$ cat src/rtl/decoder_logic_unit.sv
// N-input logic unit: one-hot decoder minterms ORed under a per-op mask; 2-cycle latency, 1/cycle throughput.
// Backpressure: output held while out_ready=0, up to 2 transactions buffered, in_ready drops only when both stages are full.
module decoder_logic_unit #(
  parameter int N = 2,
  parameter int M = 2**N,
  parameter logic [M-1:0] RESET_MASK = {{(M-1){1'b1}}, 1'b0}
) (
  input  logic         clk,
  input  logic         rst,
  input  logic         in_valid,
  output logic         in_ready,
  input  logic [N-1:0] in_x,
  input  logic [2:0]   in_op,
  input  logic         cfg_we,
  input  logic [M-1:0] cfg_mask,
  output logic         out_valid,
  input  logic         out_ready,
  output logic         out_f,
  output logic [M-1:0] out_minterm
);

  typedef enum logic [2:0] {
    OP_AND   = 3'd0,
    OP_OR    = 3'd1,
    OP_NAND  = 3'd2,
    OP_NOR   = 3'd3,
    OP_XOR   = 3'd4,
    OP_XNOR  = 3'd5,
    OP_CUST0 = 3'd6,
    OP_CUST1 = 3'd7
  } op_e;

  typedef struct packed {
    logic [M-1:0] onehot;
    logic [M-1:0] mask;
  } s1_t;

  typedef struct packed {
    logic         f;
    logic [M-1:0] minterm;
  } s2_t;

  logic [M-1:0] and_mask, or_mask, nor_mask, xor_mask;
  logic [M-1:0] sel_mask, dec_onehot;
  logic [M-1:0] cust_mask_q, cust_mask_d;
  logic         s1_vld_q, s1_vld_d;
  logic         s2_vld_q, s2_vld_d;
  s1_t          s1_q, s1_d;
  s2_t          s2_q, s2_d;
  logic         in_fire, s1_load, s2_load;

  // Fixed gate masks expressed as minterm truth tables.
  always_comb begin
    and_mask         = '0;
    and_mask[M-1]    = 1'b1;
    or_mask          = '1;
    or_mask[0]       = 1'b0;
    nor_mask         = '0;
    nor_mask[0]      = 1'b1;
    xor_mask         = '0;
    for (int k = 0; k < M; k++) begin
      xor_mask[k] = ^k;
    end
  end

  always_comb begin
    sel_mask = cust_mask_q;
    case (op_e'(in_op))
      OP_AND:  sel_mask = and_mask;
      OP_OR:   sel_mask = or_mask;
      OP_NAND: sel_mask = ~and_mask;
      OP_NOR:  sel_mask = nor_mask;
      OP_XOR:  sel_mask = xor_mask;
      OP_XNOR: sel_mask = ~xor_mask;
      default: sel_mask = cust_mask_q;
    endcase
  end

  always_comb begin
    dec_onehot       = '0;
    dec_onehot[in_x] = 1'b1;
  end

  assign s2_load  = s1_vld_q & (~s2_vld_q | out_ready);
  assign s1_load  = ~s1_vld_q | s2_load;
  assign in_ready = ~s1_vld_q | ~s2_vld_q | out_ready;
  assign in_fire  = in_valid & in_ready;

  always_comb begin
    s1_vld_d    = s1_vld_q;
    s1_d        = s1_q;
    s2_vld_d    = s2_vld_q;
    s2_d        = s2_q;
    cust_mask_d = cust_mask_q;

    if (s1_load) begin
      s1_vld_d = in_fire;
    end
    if (in_fire) begin
      s1_d.onehot = dec_onehot;
      s1_d.mask   = sel_mask;
    end

    if (s2_load) begin
      s2_vld_d     = 1'b1;
      s2_d.f       = |(s1_q.onehot & s1_q.mask);
      s2_d.minterm = s1_q.onehot;
    end else if (out_ready) begin
      s2_vld_d = 1'b0;
    end

    // Stage 1 already captured the old mask this cycle, so a same-cycle write only affects later inputs.
    if (cfg_we) begin
      cust_mask_d = cfg_mask;
    end
  end

  always_ff @(posedge clk) begin
    if (rst) begin
      s1_vld_q    <= 1'b0;
      s1_q        <= '0;
      s2_vld_q    <= 1'b0;
      s2_q        <= '0;
      cust_mask_q <= RESET_MASK;
    end else begin
      s1_vld_q    <= s1_vld_d;
      s1_q        <= s1_d;
      s2_vld_q    <= s2_vld_d;
      s2_q        <= s2_d;
      cust_mask_q <= cust_mask_d;
    end
  end

  assign out_valid   = s2_vld_q;
  assign out_f       = s2_q.f;
  assign out_minterm = s2_q.minterm;

endmodule

$ cat config.mk
export PLATFORM = ihp-sg13g2
export DESIGN_NAME = decoder_logic_unit
export DESIGN_NICKNAME = d
export VERILOG_FILES = /design/src/rtl/decoder_logic_unit.sv
export SDC_FILE = /design/constraint.sdc
export NUM_CORES = 1
export LEC_CHECK = 0
export ABC_CLOCK_PERIOD_IN_PS = 1100
export BUFFER_PORTS_ARGS = -buffer_cell sg13g2_buf_2
export CORE_MARGIN = 20
export CORE_UTILIZATION = 35
export CTS_BUF_LIST = sg13g2_buf_16
export CTS_CLUSTER_DIAMETER = 200
export DETAILED_ROUTE_END_ITERATION = 10
export GPL_TIMING_DRIVEN = 0
export HOLD_SLACK_MARGIN = 0.1
export MAX_ROUTING_LAYER = Metal4
export PLACE_DENSITY = 0.62
export SLEW_MARGIN = 20
export SYNTH_ARGS = -nofsm -noshare
export SYNTH_HDL_FRONTEND = slang
export SYNTH_SLANG_ARGS = --single-unit
export TNS_END_PERCENT = 50
$ cat constraint.sdc
create_clock -name clk -period 1.1 [get_ports clk]
set_clock_uncertainty 0.1 [all_clocks]
set_input_delay 0.11 -clock clk [delete_from_list [all_inputs] [get_ports clk]]
set_output_delay 0.11 -clock clk [all_outputs]
set_load 0.01 [all_outputs]
* After elaboration in Yosys (flattened, before gate mapping)
Index checks and enable logic that the tools add are counted.
** Cells by class
- Order comparisons :: 2
- Eq/ne operators :: 5
- Multiplexer cells :: 5
- Bitwise gates (word level) :: 9
- Reductions and logical operators :: 4
** Operators by type and width (number)
- $pmux 4 s6 :: 1
- $eq 3x2->1 const B :: 2
- $eq 3x3->1 const B :: 2
- $and 4x4->4 :: 1
- $or 1x1->1 :: 4
- $reduce_or 4->1 :: 1
- $eq 3x1->1 const B :: 1
- $logic_not 3->1 :: 1
- $lt 2x3->1 const B :: 1
- $mux 1 :: 3
- $and 1x1->1 :: 2
- $demux 1 s2 :: 1
- $ge 2x1->1 const B :: 1
- $not 1->1 :: 2
- $reduce_bool 2->1 :: 1
- $logic_and 1x1->1 :: 1
** Word-level totals
- Bits in registers :: 19
- Output and inout port bits :: 7

* Longest topological paths before layout
Gate-level depths: netlist of run 1.
- Word-level depth :: 4
- Gate-level depth with buffers :: 5

* Worst setup path after synthesis of run 1
OpenSTA, ideal clock, no wires.
- Path type :: register to register
- Start point :: register s1_vld_q
- End point :: register s1_q[1] (netlist name)
- Library setup time :: 0.138 ns
- Arrival :: 0.746 ns
- Required time :: 0.862 ns
- Slack :: 0.116 ns
- Cell stages (with the launch flop) :: 6
- Clock period less this slack :: 0.984 ns
- Path through :: dfrbpq_1 nand3b_1 nand2_2 buf_8 a21oi_1 a221oi_1
** Between the ends
- Longest elaborated chain between the ends :: 4
** Ends and longest elaborated chain
- start: declaration :: RTL line 46 : logic s1_vld_q, s1_vld_d;
- start signal: assignment :: RTL line 126 : s1_vld_q <= s1_vld_d;
- $not 1->1 :: RTL line 86 : assign in_ready = ~s1_vld_q | ~s2_vld_q | out_ready;
- $or 1x1->1 (2 in series) :: RTL line 86
- named net in_ready :: RTL line 11 : output logic in_ready,
- $and 1x1->1 :: RTL line 87 : assign in_fire = in_valid & in_ready;
- end signal: assignment :: RTL line 121 : s1_q <= '0;
- end signal: assignment :: RTL line 127 : s1_q <= s1_d;
- end: declaration :: RTL line 48 : s1_t s1_q, s1_d;
The timed path passes the listed nets, and every way through them passes these cells.
A chain may end at the register's enable or synchronous reset.

* Worst setup path after layout of run 1
- Start point :: input port in_valid
- End point :: register s1_q[1] (netlist name)
** Between the ends
- Longest elaborated chain between the ends :: 1
** Ends and longest elaborated chain
- start: declaration :: RTL line 10 : input logic in_valid,
- $and 1x1->1 :: RTL line 87
No other way between the ends.

==> results of run 1 <==
[power breakdown]
part	total [W]	switching (W)	internal (W)
logic	0.000109	0.0000522	0.0000571
clock network	0.000884	0.000221	0.000663
registers	0.000976	0.0000123	0.000964
[what timing repair did]
item / CTS / global route
endpoints found under the hold margin: 7 / 0
hold buffers: 5 / 0
cloned: 0 / 0
pin swaps: 1 / 2
endpoints found under the setup margin: 7 / 4
setup buffers: 1 / 0
gates resized for setup: 1 / 2
[worst paths after layout]
kind	from	end	slack (ns)	depth (start not counted)
hold reg to reg	out_minterm[3]$_SDFFE_PP0P_	out_minterm[3]$_SDFFE_PP0P_	0.19	2
setup / recovery	in_valid	s1_q[1]$_SDFFE_PP0P_	0.04	7
setup reg to reg	s1_vld_q$_SDFFE_PP0P_	s1_q[1]$_SDFFE_PP0P_	0.09	6
hold / removal	cfg_we	cust_mask_q[0]$_SDFFE_PP0P_	0.11	3
[state kept, by name (all words and copies together), names as in the netlist]
register / cells
out_minterm: 4
s1_vld_q: 1
out_f: 1
cust_mask_q: 4
out_valid: 1
s1_q: 8
[logic make-up after synthesis]
logic type	count (synthesis)	share of synthesized area (%)
AO/OA/AOI/OAI	24	15.0
XOR/XNOR	1	0.896
buffers and inverters	9	4.37
flip-flops	19	57.5
multiplexers	3	3.36
other	1	0.448
AND/OR/NAND/NOR	34	18.5
[layout make-up]
cell class              count  area [sq um]
fillers                   255          2070
flip-flops and latches     19           933
multi-input cells          62           611
repair buffers             28           290
clock buffers               5           227
tie cells                  19           138
plain buffers               3          38.1
inverters                   6          32.7
clock inverters             1          5.44
[worst reg2reg max path, stage delays in order (launching register included)]
cell and delay [ns]:
dfrbpq_2 0.21, nand3b_1 0.13, nand2_2 0.08, buf_8 0.08
buf_4 0.10, a21oi_1 0.04, a221oi_1 0.13
[metal layers]
layer   GRT usage [%]  routed length (um)
Metal4              0                  14
Metal5              -                   0
Metal3           5.52                1190
Metal2           9.72                1560
[cells in the mapped netlist]
cell      instances  area share, %
a21o_1            1           0.78
a21oi_1          15            8.4
a221oi_1          3            2.7
a22oi_1           3            2.0
and2_1            2            1.1
buf_1             2           0.90
buf_8             1            1.5
dfrbpq_1         19             57
inv_1             6            2.0
mux2_1            3            3.4
nand2_1          14            6.3
nand2_2           1           0.67
nand2b_1          3            1.7
nand3_1           5            2.8
nand3b_1          3            2.4
nor2_1            1           0.45
nor3_1            1           0.56
o21ai_1           2            1.1
or2_1             3            1.7
or3_2             1           0.90
tiehi             1           0.45
xor2_1            1           0.90
[stage by stage]
| step | hold WS (ns) | std cells |
|---|---|---|
| after global routing | 0.108 | 143 |
| final | 0.106 | 143 |
| after floorplan | 0.113 | 109 |
| after detailed placement | 0.165 | 131 |
| after CTS | 0.101 | 143 |
| after global placement | 0.184 | 128 |
==> flow_summary.ini, run 1 <==
[outcome]
status = finished clean

[floorplan]
start_util_pct = 37.3
rows = 17
core_sq_um = 4350
die-height_um = 108
dieArea_sq_um = 11700
die_width_um = 108
tapcell.inserted = 0
io_pins = 21

[synthesis]
synth-seq-area-share_pct = 57.5
ys_seq_elements = 19
netlist_area_sq_um = 1620
avgSynthCellArea_sq_um = 17.8
post_synth_inst_count = 91
netlist-cell-type-count = 22
count_of_synthesis_stage_warnings_from_yosys = 1

[clock_network]
clock-root-buffer = buf_16
cts_max_level = 2
clkTransAtPathRegs_ns = 0.02
cts_max_path_buffers = 2
cts_buffers = 5
clock_sink_count = 19
tritoncts = built
clk-insertion-delay-late_ns = 0.13

[drt]
wire_per_inst_um = 19.3
totalWireLength_mm = 2.76
drt_first_pass_iters = 3
antenna_left = 0
detail_route.vias_per_cell = 4.93
detailroute.via_count = 705
drt-initial-drc-count = 51
drt_drc_violations_left = 0

[worst_setup_path]
critical-path-slowest-cell = dlygate4sd3_1
type_of_the_worst_setup_path = input pin to flip-flop
critPathArrivalTime_ns = 0.95
timing.critical_path.to_type = flip-flop
crit_path_cell_trace = dlygate4sd3_1 -> buf_2 -> nand2_2 -> buf_8 -> buf_4 -> a21oi_1 -> a221oi_1
worst-path-max-fanout = 8
timing.critical_path.max_delay_family = buffers and inverters
critical_path.startpoint_type = input pin
worst_path_largest_cell_delay_ns = 0.36
critical_path_required_ns = 0.99
cp_num_buf_inv = 4

[sta]
timing.final.max_slew_violations = 0
achievable_frequency_mhz = 943
drv_fanout = 0
hold_violations = 0
rsz_0062_raised_after_global_routing = no
final.setup.tns_ns = 0
worst_slack_ns = 0.0401
tightestPinTransition_ns = 0.167
report.final.setup_viol = 0
tcrit_tclk_final_pct = 96.4
relSlewSlack_pct = 93.4
shortest_clock_period_the_worst_path_allows_after_layout_ns = 1.06

[final_layout]
area.growth.synth_to_final_pct = 40.4
final_area_sq_um = 2280
layout_common_cells = tiehi (19), buf_2 (19), dfrbpq_1 (18), a21oi_1 (15), nand2_1 (14)
nNetsFinal = 158
diodes = 0
utilization_pct = 52.3
drive_above_1_share_pct = 20.3

[grt]
first_global_vias = 764
grt_start_max_net_pins = 9
number_of_antenna_violations_at_the_first_check_in_global_routing = 0
grt_overflow_total = 0
grt_pass1_wl_mm = 4.49
gr-usage-all-layers_pct = 5.13

[placed_design]
placement.setup.worst_slack_ns = -0.0955
dp.final_hpwl_mm = 2.20
port_buffers = 19
dpl_cell_area_sq_um = 1950
routability_congestion = 0.633

[run]
maxCapViolations = 0

[power]
vdd.ir_drop.worst_v = 0.00933
p_per_area_nw_per_um2 = 866
total_power_w = 0.00197
static-leakage-power_nw = 144

[min_path]
worst_hold_path_type = input pin to flip-flop
(Power assumes the default switching activity.)
==> run 2, diff against run 1 <==
--- a/config.mk
+++ b/config.mk
@@ -16,6 +16,7 @@
 export HOLD_SLACK_MARGIN = 0.1
 export MAX_ROUTING_LAYER = Metal4
 export PLACE_DENSITY = 0.62
+export SETUP_SLACK_MARGIN = 0.05
 export SLEW_MARGIN = 20
 export SYNTH_ARGS = -nofsm -noshare
 export SYNTH_HDL_FRONTEND = slang
==> run 2 against run 1 <==
Effect of this change: via count grew 1.1%; highest routed layer unchanged; largest cell class unchanged; global-route usage barely moved; critical path depth shrank 1.
==> flow_summary.ini, run 2 (same netlist as run 1, synthesis figures left out) <==
[grt]
number_of_antenna_violations_at_the_first_check_in_global_routing = 0
grt_pass1_wl_mm = 4.51
grt_start_max_net_pins = 9
first_global_vias = 767
gr-usage-all-layers_pct = 5.15
grt_overflow_total = 0

[final_layout]
area.growth.synth_to_final_pct = 41.4
drive_above_1_share_pct = 20.7
largest-register = s1_q
nNetsFinal = 160
largest_register_ffs = 8
finalNonFillerCells = 145
fillers = 259
diodes = 0
layout_common_cells = tiehi (19), buf_2 (19), dfrbpq_1 (17), a21oi_1 (15), nand2_1 (14)
final_area_sq_um = 2290

[sta]
relSlewSlack_pct = 93.3
drv_fanout = 0
tightestPinTransition_ns = 0.167
timing.final.max_slew_violations = 0
hold_violations = 0
achievable_frequency_mhz = 1030
rsz_0062_raised_after_global_routing = no
worst_slack_ns = 0.130
hold_ws_ns = 0.106
tcrit_tclk_final_pct = 88.1
shortest_clock_period_the_worst_path_allows_after_layout_ns = 0.970
report.final.setup_viol = 0
final.setup.tns_ns = 0

[drt]
drt-initial-drc-count = 46
wl_metal2_mm = 1.62
wire_per_inst_um = 19.5
route.metal4.wl_um = 14
totalWireLength_mm = 2.83
detailroute.via_count = 713
drt_first_pass_iters = 3
routed-wl-metal3_mm = 1.20
detail_route.vias_per_cell = 4.92
drt_drc_violations_left = 0
antenna_left = 0

[clock_network]
cts_max_path_buffers = 2
tritoncts = built
clkTransAtPathRegs_ns = 0.02
clock_sink_count = 19
cts_max_level = 2
clock-root-buffer = buf_16
cts_buffers = 5
clk-insertion-delay-late_ns = 0.13

[worst_setup_path]
critPathArrivalTime_ns = 0.86
worst-path-max-fanout = 8
timing.critical_path.to_type = flip-flop
type_of_the_worst_setup_path = flip-flop to flip-flop
critical_path_required_ns = 0.99
critical_path.startpoint_type = flip-flop
timing.critical_path.from = out_valid$_SDFFE_PP0P_
worstReg2RegStart = out_valid$_SDFFE_PP0P_

[min_path]
worst_hold_path_type = input pin to flip-flop
min-delay-start = cfg_we

[placed_design]
placement.setup.worst_slack_ns = -0.0955
routability_congestion = 0.633
dp.final_hpwl_mm = 2.20
post-place-cells = 131
port_buffers = 19
dpl_cell_area_sq_um = 1950

[outcome]
status = finished clean

[run]
maxCapViolations = 0

[floorplan]
rows = 17
start_util_pct = 37.3
die-height_um = 108
io_pins = 21
die_width_um = 108
dieArea_sq_um = 11700
tapcell.inserted = 0
core_sq_um = 4350

[power]
p_per_area_nw_per_um2 = 860
vdd.ir_drop.worst_v = 0.00934
static-leakage-power_nw = 142
-- run 2: cell count changes in the layout (fill, tap and decap cells not counted) --
cell / change
buf_1: +2
dfrbpq_2: +1
dfrbpq_1: -1
-- run 2: layout make-up --
class,instances,area (sq um),share of cell area [%]
Sequential cell,19,934,40.8
Clock buffer,5,227,9.90
Inverter,6,32.7,1.43
Timing Repair Buffer,30,305,13.3
Tie cell,19,138,6.02
Buffer,3,38.1,1.66
Clock inverter,1,5.44,0.238
Multi-Input combinational cell,62,611,26.7
-- run 2: per-stage QoR --
step                util [%]  total power [W]
finish                  52.7          0.00197
global route            52.7          0.00203
CTS                     52.3          0.00198
detailed placement      44.7          0.00108
global placement        44.2          0.00107
floorplan                  -          0.00104
-- run 2: power by group --
part | switching [W] | internal [W]
combinational | 0.0000548 | 0.0000584
sequential | 0.0000109 | 0.000964
clock | 0.000220 | 0.000663
-- run 2: repair_timing --
action | 4_1_cts | 5_1_grt
endpoints found under the hold margin | 7 | 0
cloned | 0 | 0
hold buffers | 5 | 0
setup buffers | 1 | 2
resized for setup | 3 | 1
endpoints found under the setup margin | 7 | 2
pin swaps | 1 | 2
-- run 2: final timing paths --
path	depth (start not counted)	slack, ns	to
worst min-delay path	3	0.11	cust_mask_q[0]$_SDFFE_PP0P_
worst max-delay path	6	0.13	s1_q[2]$_SDFFE_PP0P_
worst max register to register	6	0.13	s1_q[2]$_SDFFE_PP0P_
worst min register to register	2	0.19	out_minterm[3]$_SDFFE_PP0P_
-- run 2: metal layers --
| layer | up-vias | part of all wire [%] | track usage (%) |
|---|---|---|---|
| Metal4 | 0 | 0.49 | 0 |
| Metal2 | 290 | 57 | 9.80 |
| Metal5 | - | 0 | - |
| Metal1 | 419 | - | - |
| Metal3 | 4 | 42 | 5.52 |
-- run 2: worst max-delay path, stage by stage (launching register included) --
cell	delay, ns
dfrbpq_2	0.19
nand3b_1	0.13
nand2_2	0.07
buf_8	0.08
buf_4	0.10
a21oi_1	0.04
a221oi_1	0.13
